<file path="src/rtl/hasti_arbiter.sv">
// hasti_arbiter -- two-master to one-port HASTI (AHB-Lite) arbiter.
//
// Lets two bus masters (vscale core and a DMA/debug master) share the single
// master port of hasti_bus. The address phase is muxed from the granted
// master. The data-phase owner is tracked so write data and responses are
// routed to the correct master. A master that loses arbitration is stalled
// through its own hready. If a master's data phase completes while that master
// is still stalled on its next address, the response is buffered in a
// per-master hold register and presented once the master is released.
//
// Configuration macro: HASTI_ARB_FIXED_PRIO_EN
//   undefined : round-robin between the two masters when both request
//   defined   : master 0 always wins when both request (lock still honoured)
//
// Ports
//   hclk, hreset           clock; synchronous active-high reset
//   m0_* / m1_*            master request inputs (haddr, hwrite, hsize,
//                          hburst, hprot, htrans, hmastlock, hwdata) and
//                          response outputs (hrdata, hready, hresp)
//   b_*                    request outputs towards hasti_bus and its
//                          response inputs (hrdata, hready, hresp)
//   hmaster                current address-phase grant (0 = M0, 1 = M1)
module hasti_arbiter #(
  parameter int ADDR_W = 32,
  parameter int DATA_W = 32
) (
  input  logic              hclk,
  input  logic              hreset,
  // master 0
  input  logic [ADDR_W-1:0] m0_haddr,
  input  logic              m0_hwrite,
  input  logic [2:0]        m0_hsize,
  input  logic [2:0]        m0_hburst,
  input  logic [3:0]        m0_hprot,
  input  logic [1:0]        m0_htrans,
  input  logic              m0_hmastlock,
  input  logic [DATA_W-1:0] m0_hwdata,
  output logic [DATA_W-1:0] m0_hrdata,
  output logic              m0_hready,
  output logic              m0_hresp,
  // master 1
  input  logic [ADDR_W-1:0] m1_haddr,
  input  logic              m1_hwrite,
  input  logic [2:0]        m1_hsize,
  input  logic [2:0]        m1_hburst,
  input  logic [3:0]        m1_hprot,
  input  logic [1:0]        m1_htrans,
  input  logic              m1_hmastlock,
  input  logic [DATA_W-1:0] m1_hwdata,
  output logic [DATA_W-1:0] m1_hrdata,
  output logic              m1_hready,
  output logic              m1_hresp,
  // shared bus side
  output logic [ADDR_W-1:0] b_haddr,
  output logic              b_hwrite,
  output logic [2:0]        b_hsize,
  output logic [2:0]        b_hburst,
  output logic [3:0]        b_hprot,
  output logic [1:0]        b_htrans,
  output logic              b_hmastlock,
  output logic [DATA_W-1:0] b_hwdata,
  input  logic [DATA_W-1:0] b_hrdata,
  input  logic              b_hready,
  input  logic              b_hresp,
  output logic              hmaster
);

  typedef enum logic [1:0] {
    DOWN_NONE = 2'b00,
    DOWN_M0   = 2'b01,
    DOWN_M1   = 2'b10
  } downer_t;

  // Registered state and its next-state values
  logic              last_g,   last_g_nxt;
  logic              aowner,   aowner_nxt;
  logic              lock_r,   lock_nxt;
  downer_t           downer,   downer_nxt;
  logic [1:0]        hold_v,   hold_v_nxt;
  logic [1:0]        hold_resp, hold_resp_nxt;
  logic [DATA_W-1:0] hold_data     [2];
  logic [DATA_W-1:0] hold_data_nxt [2];

  // Per-master handshake terms (bit i belongs to master i)
  logic [1:0] req;
  logic [1:0] acc;
  logic [1:0] own;
  logic [1:0] dph_done;
  logic [1:0] rdy;
  logic       grant;
  logic       req_g;
  logic       lock_g;

  assign req = {m1_htrans[1], m0_htrans[1]};
  assign own = {downer == DOWN_M1, downer == DOWN_M0};

  // Address-phase grant: lock override, then arbitration, else park on owner
  always_comb begin
    grant = aowner;
    if (lock_r && req[aowner]) begin
      grant = aowner;
    end else if (req == 2'b11) begin
`ifdef HASTI_ARB_FIXED_PRIO_EN
      grant = 1'b0;
`else
      grant = ~last_g;
`endif
    end else if (req[0]) begin
      grant = 1'b0;
    end else if (req[1]) begin
      grant = 1'b1;
    end else begin
      grant = aowner;
    end
  end

  assign req_g   = req[grant];
  assign lock_g  = grant ? m1_hmastlock : m0_hmastlock;
  assign hmaster = grant;

  // Address/control mux; a parked or reset grant shows IDLE to the bus
  always_comb begin
    if (grant) begin
      b_haddr     = m1_haddr;
      b_hwrite    = m1_hwrite;
      b_hsize     = m1_hsize;
      b_hburst    = m1_hburst;
      b_hprot     = m1_hprot;
      b_hmastlock = m1_hmastlock;
    end else begin
      b_haddr     = m0_haddr;
      b_hwrite    = m0_hwrite;
      b_hsize     = m0_hsize;
      b_hburst    = m0_hburst;
      b_hprot     = m0_hprot;
      b_hmastlock = m0_hmastlock;
    end
    if (hreset || !req_g) begin
      b_htrans = 2'b00;
    end else begin
      b_htrans = grant ? m1_htrans : m0_htrans;
    end
  end

  // Write data follows the data-phase owner (M0 when nobody owns it)
  assign b_hwdata = (downer == DOWN_M1) ? m1_hwdata : m0_hwdata;

  // Handshake: a master is released once its address is accepted and its
  // previous data phase has finished (either on the bus or into the hold)
  always_comb begin
    acc[0]      = !req[0] || (!grant && b_hready);
    acc[1]      = !req[1] || (grant && b_hready);
    dph_done[0] = !own[0] || b_hready || hold_v[0];
    dph_done[1] = !own[1] || b_hready || hold_v[1];
    rdy         = acc & dph_done;
  end

  // Response routing: held response first, then live bus response for the owner
  always_comb begin
    m0_hready = hreset | rdy[0];
    m1_hready = hreset | rdy[1];
    m0_hrdata = hold_v[0] ? hold_data[0] : (own[0] ? b_hrdata : {DATA_W{1'b0}});
    m1_hrdata = hold_v[1] ? hold_data[1] : (own[1] ? b_hrdata : {DATA_W{1'b0}});
    if (hreset) begin
      m0_hresp = 1'b0;
      m1_hresp = 1'b0;
    end else begin
      m0_hresp = hold_v[0] ? hold_resp[0] : (own[0] & b_hresp);
      m1_hresp = hold_v[1] ? hold_resp[1] : (own[1] & b_hresp);
    end
  end

  // Next-state: arbitration state advances only on bus-ready cycles
  always_comb begin
    last_g_nxt = last_g;
    aowner_nxt = aowner;
    lock_nxt   = lock_r;
    downer_nxt = downer;
    if (b_hready) begin
      aowner_nxt = grant;
      lock_nxt   = lock_g && req_g;
      if (req_g) begin
        last_g_nxt = grant;
        downer_nxt = grant ? DOWN_M1 : DOWN_M0;
      end else begin
        last_g_nxt = last_g;
        downer_nxt = DOWN_NONE;
      end
    end else begin
      last_g_nxt = last_g;
      aowner_nxt = aowner;
      lock_nxt   = lock_r;
      downer_nxt = downer;
    end
    // Capture a finished data phase whose master is still stalled on its
    // next address; capture and release cannot coincide since acc is low.
    for (int i = 0; i < 2; i++) begin
      hold_v_nxt[i]    = hold_v[i];
      hold_resp_nxt[i] = hold_resp[i];
      hold_data_nxt[i] = hold_data[i];
      if (rdy[i]) begin
        hold_v_nxt[i] = 1'b0;
      end else if (own[i] && b_hready && !acc[i]) begin
        hold_v_nxt[i]    = 1'b1;
        hold_resp_nxt[i] = b_hresp;
        hold_data_nxt[i] = b_hrdata;
      end else begin
        hold_v_nxt[i] = hold_v[i];
      end
    end
  end

  // State register with synchronous active-high reset
  always_ff @(posedge hclk) begin
    if (hreset) begin
      last_g       <= 1'b1;
      aowner       <= 1'b0;
      lock_r       <= 1'b0;
      downer       <= DOWN_NONE;
      hold_v       <= 2'b00;
      hold_resp    <= 2'b00;
      hold_data[0] <= {DATA_W{1'b0}};
      hold_data[1] <= {DATA_W{1'b0}};
    end else begin
      last_g       <= last_g_nxt;
      aowner       <= aowner_nxt;
      lock_r       <= lock_nxt;
      downer       <= downer_nxt;
      hold_v       <= hold_v_nxt;
      hold_resp    <= hold_resp_nxt;
      hold_data[0] <= hold_data_nxt[0];
      hold_data[1] <= hold_data_nxt[1];
    end
  end

endmodule

</file>
<file path="config.mk">
export PLATFORM = asap7
export DESIGN_NAME = hasti_arbiter
export DESIGN_NICKNAME = d
export VERILOG_FILES = /design/src/rtl/hasti_arbiter.sv
export SDC_FILE = /design/constraint.sdc
export NUM_CORES = 1
export LEC_CHECK = 0
export BUFFER_PORTS_ARGS = -buffer_cell BUFx4_ASAP7_75t_R
export CAP_MARGIN = 20
export CORE_ASPECT_RATIO = 0.9
export CORE_MARGIN = 2
export CORE_UTILIZATION = 47
export CORNER = WC
export CTS_BUF_LIST = BUFx16f_ASAP7_75t_R
export DETAILED_ROUTE_END_ITERATION = 10
export PLACE_DENSITY = 0.88
export SLEW_MARGIN = 10
export SYNTH_ARGS = -nofsm -noshare
export SYNTH_HDL_FRONTEND = slang
export SYNTH_SLANG_ARGS = --single-unit
</file>
<file path="constraint.sdc">
# times in ps, capacitances in fF
create_clock -name hclk -period 480 [get_ports hclk]
set_clock_uncertainty 15 [all_clocks]
set_input_delay 72 -clock hclk [delete_from_list [all_inputs] [get_ports hclk]]
set_output_delay 72 -clock hclk [all_outputs]
set_load 3 [all_outputs]
</file>
; Word-level counts from Yosys, hierarchy flattened
; Memories as Yosys holds them, arrays and structs flattened.
; Cells that the tools add are included.
[word_totals]
regBits = 9
ramBits = 64
n_memories = 1
in_bits = 192
wordCells = 88
output_inout_bits = 147
[memory_table]
columns = name, depth, width, rd, rd_ports_with_merged_regs, write_ports, line
row1 = hold_data, 2, 32, 2, 0, 2, 81  ; logic [DATA_W-1:0] hold_data [2];
[classes]
n_reduce_logical = 28
eq_ne = 3
mux = 36
n_lt_le_gt_ge = 2
bitwise_logic = 10
[op_table]
columns = operator, count
row1 = $mux 32, 12
row2 = $mux 1, 17
row3 = $logic_and 1x1->1, 8
row4 = $logic_not 1->1, 8
row5 = $mux 2, 4
row6 = $logic_or 1x1->1, 7
row7 = $mux 3, 2
row8 = $reduce_and 2->1, 3
row9 = $eq 2x2->1 const B, 2
row10 = $lt 1x2->1 const B, 2
row11 = $mux 4, 1
row12 = $or 1x1->1, 4
row13 = $reduce_or 2->1, 2
row14 = $not 1->1, 3
row15 = $and 1x1->1, 2
row16 = $and 2x2->2, 1
row17 = $eq 2x1->1 const B, 1

; Longest topological paths before layout
[depth]
ltp_word = 12
depth_mapped = 8
mapped_depth_nobuf = 6

; Least setup slack after synthesis
; Ideal clock, no wire load.
[synth_path]
path_type = register -> output
start = register lock_r
end = output port b_haddr[10]
stages_incl_launch_ff = 9
arrival_time_ps = 400.9
required_time_ps = 393.0
n_path_buf = 3
slack_ps = -7.9
path_cell_list = DFFHQNx1 NAND2x1 AO21x1 OA21x2 BUFx3 INVx1 BUFx3 BUFx2 AO21x1
[synth_via]
elab_chain_len = 3
[synth_lines]
columns = element, line
row1 = "start, declared", 77  ; logic lock_r, lock_nxt;
row2 = "start signal, assigned", 227  ; lock_r <= lock_nxt;
row3 = $logic_and 1x1->1, 100  ; if (lock_r && req[aowner]) begin
row4 = $mux 1, 100
row5 = $mux 32, 123  ; if (grant) begin
row6 = "end, declared", 54  ; output logic [ADDR_W-1:0] b_haddr,
; No other way between the ends.

; Worst setup path after layout
[layout_path]
start = register lock_r
end = output port b_haddr[24]
; Same word-level chain as after synthesis.

==> results_dict.tcl <==
set metrics [dict create \
    status "finished with violations" \
    violations "negative setup slack" \
    min_path_type "primary input to register" \
    worstSetupStartpoint "lock_r" \
    die_h_um 16.1 \
    drcViolationCount 0 \
    drive_gt1_share_pct 57.6 \
    power.density_nw_per_um2 4370 \
    row_count 44 \
    fin_crit_sh_pct 108 \
    max-slew-margin-rel_pct 56.9 \
    ant_nets 0 \
    end_kind "output port" \
    regToRegEndpoint "hold_data[0][4]" \
    path_clk_slew_ps 15 \
    total_leakage_power_nw 1750 \
    rrSetupSlack_ps 27 \
    finalWorstSetupSlack_ps -36.1 \
    h-tree-depth 3 \
    synth_warnings 1 \
    wire_per_inst_um 2.61 \
    grtUsageTotal_pct 11.0 \
    area_growth_syn_to_layout_pct 44.5 \
    root_buffer "BUFx16f" \
    core_region_area_um2 158 \
    critPathLaunchType "register" \
    crit_path_end "b_haddr[24]" \
    clk_latency_ps 66 \
    clkPwrFrac_pct 36.6 \
    clockBufferDepth 2 \
    peakVddDrop_uv 2090 \
    timing.rr.start "downer[0]" \
    seq_power_share_pct 30.6 \
    fin_crit_ps 516 \
    place_congestion 0.625 \
    firstDrtPassIters 4 \
    overflow 0 \
    place_inst 991 \
    grt_pass1_vias 6741 \
    p_int_w 0.000351 \
    slew_violations 0 \
    synth.avg_cell_area_um2 0.115 \
    ys_seq_elements 73 \
    vias 7188 \
    reg2regPathDepth 6 \
    cp_data_required_time_ps 393 \
    synth_nets 856 \
    rsz0062_at_grt "true" \
    layout_common_cells "324 x BUFx4, 138 x AO21x1, 72 x NAND2x1, 70 x DFFHQNx1, 68 x OA211x2" \
    path_class "register to output port" \
    grt_max_degree 47 \
    worstPathMaxFanout 10 \
    synth.distinct_cells 23 \
    start_util_pct 48.1 \
    die_area_um2 280 \
    critPathArrivalTime_ps 429 \
    syn-instance-count 664 \
    numCtsBuffers 9 \
    hpwlAfterDp_um 2140 \
    timing.fmax_ghz 1.94 \
    portBuffers 338 \
    multi_input_area_um2 42.8 \
    fp.dieW_um 17.4 \
    finalSetupViolCount 47 \
    maxCapViolCount 0 \
    worst_pin_slew_ps 138 \
    nets 1118 \
    cts_hold_buf 0 \
    yosysSeqAreaShare_pct 27.9 \
    p_sw_share_pct 26.7 \
    fin_tns_setup_ps -1351 \
    seq_area_um2 21.3 \
    final_common_cell "BUFx4" \
    cts_tree "done" \
    viasPerCell 7.05 \
    syn-cell-area_um2 76.2 \
    grt_pass1_wl_um 3860 \
    power_switching_w 0.000128 \
    totalWireLength_um 2660 \
    first_iter_violations 178 \
    antenna_cells 0 \
    nFillCells 800 \
    ios 339 \
    comb_power_share_pct 32.8 \
    fin_cells 1019 \
    cts_sinks 73 \
    hold_viol 0 \
]
==> registers in the layout (all words and copies together) (netlist names) <==
register   count
downer         2
lock_r         1
hold_resp      2
aowner         1
last_g         1
hold_data     64
hold_v         2
==> through the flow <==
stage | worst slack, ps | total power [W] | hold WS, ps | util, % | area [um2]
after floorplan | -3.79 | 0.000224 | 60.3 | - | 76.3
after global routing | -47.9 | 0.000494 | 24.2 | 69.5 | 110
after CTS | -30.5 | 0.000481 | 23.9 | 68.7 | 109
after detailed placement | 13.2 | 0.000303 | 95.3 | 65.7 | 104
final | -36.1 | 0.000482 | 25.1 | 69.5 | 110
after global placement | 18.0 | 0.000302 | 95.0 | 65.7 | 104
==> cell families after synthesis <==
logic type,after synthesis,synth area share (%)
flops,73,27.9
compound gates,228,29.2
buf+inv,133,16.4
simple gates,230,26.5
==> routing by layer <==
layer	vias to the layer above	routed length (um)	global-route usage [%]	share of wire, %
M3	678	1030	18.2	39
M7	-	0	0	0
M5	2	334	7.80	13
M1	2728	-	-	-
M2	3549	771	18.9	29
M4	231	528	10.6	20
M6	0	0	0	0
==> area by class of cell <==
type	instances	share of cell area [%]
Inverter	8	0.397
Sequential cell	73	19.4
Clock buffer	10	2.91
Tap cell	88	2.33
Multi-Input combinational cell	458	38.9
Timing Repair Buffer	376	35.7
Clock inverter	6	0.358
==> worst min path at each step <==
stage / start / end / slack [ps] / cells past startpoint
CTS: hreset / downer[0] / 24 / 2
finish: hreset / hold_v[0] / 25 / 2
global route: hreset / hold_v[0] / 24 / 2
detailed placement: hreset / downer[0] / 95 / 2
global placement: hreset / hold_v[0] / 95 / 2
floorplan: m1_htrans[1] / hold_v[1] / 60 / 1
==> critical path, cell delays in order (launching register included) <==
cell	delay, ps
DFFHQNx1	89
NAND2x1	26
AO21x1	39
OA21x2	43
BUFx3	48
AND2x2	35
AO21x2	37
BUFx4	44
==> power by group through the flow <==
stage                     Sequential (W)  Combinational (W)  Clock [W]
after floorplan                 0.000151          0.0000733          0
after global placement          0.000151           0.000151          0
after detailed placement        0.000151           0.000152          0
after CTS                       0.000148           0.000156   0.000178
after global routing            0.000148           0.000164   0.000182
final                           0.000148           0.000158   0.000176
==> cells in the mapped netlist <==
| master | n | area share (%) |
|---|---|---|
| OAI22x1 | 1 | 0.19 |
| AO32x1 | 2 | 0.31 |
| OA211x2 | 68 | 10 |
| BUFx6f | 31 | 5.9 |
| AND2x2 | 49 | 5.6 |
| BUFx2 | 81 | 7.8 |
| OR2x2 | 3 | 0.34 |
| BUFx12f | 3 | 1.0 |
| AO22x1 | 1 | 0.17 |
| INVx1 | 6 | 0.34 |
| NOR2x1 | 67 | 7.7 |
| DFFHQNx1 | 73 | 28 |
| AO21x1 | 147 | 17 |
| AND3x1 | 34 | 3.9 |
| OAI21x1 | 2 | 0.31 |
| AOI21x1 | 1 | 0.15 |
| NAND2x1 | 73 | 8.4 |
| OR3x1 | 2 | 0.23 |
| BUFx3 | 10 | 1.1 |
| OA21x2 | 6 | 0.80 |
| OR4x1 | 1 | 0.13 |
| INVx2 | 2 | 0.15 |
| AND4x1 | 1 | 0.13 |
==> timing repair <==
| item | 4_1_cts | 5_1_grt |
|---|---|---|
| setup endpoints to repair | 137 | 126 |
| gates resized for setup | 27 | 26 |
| hold endpoints to repair | 0 | 0 |
| setup buffers | 2 | 5 |
| pin swaps | 3 | 3 |
| gates cloned | 2 | 3 |
Power figures use the tool's default switching activity.
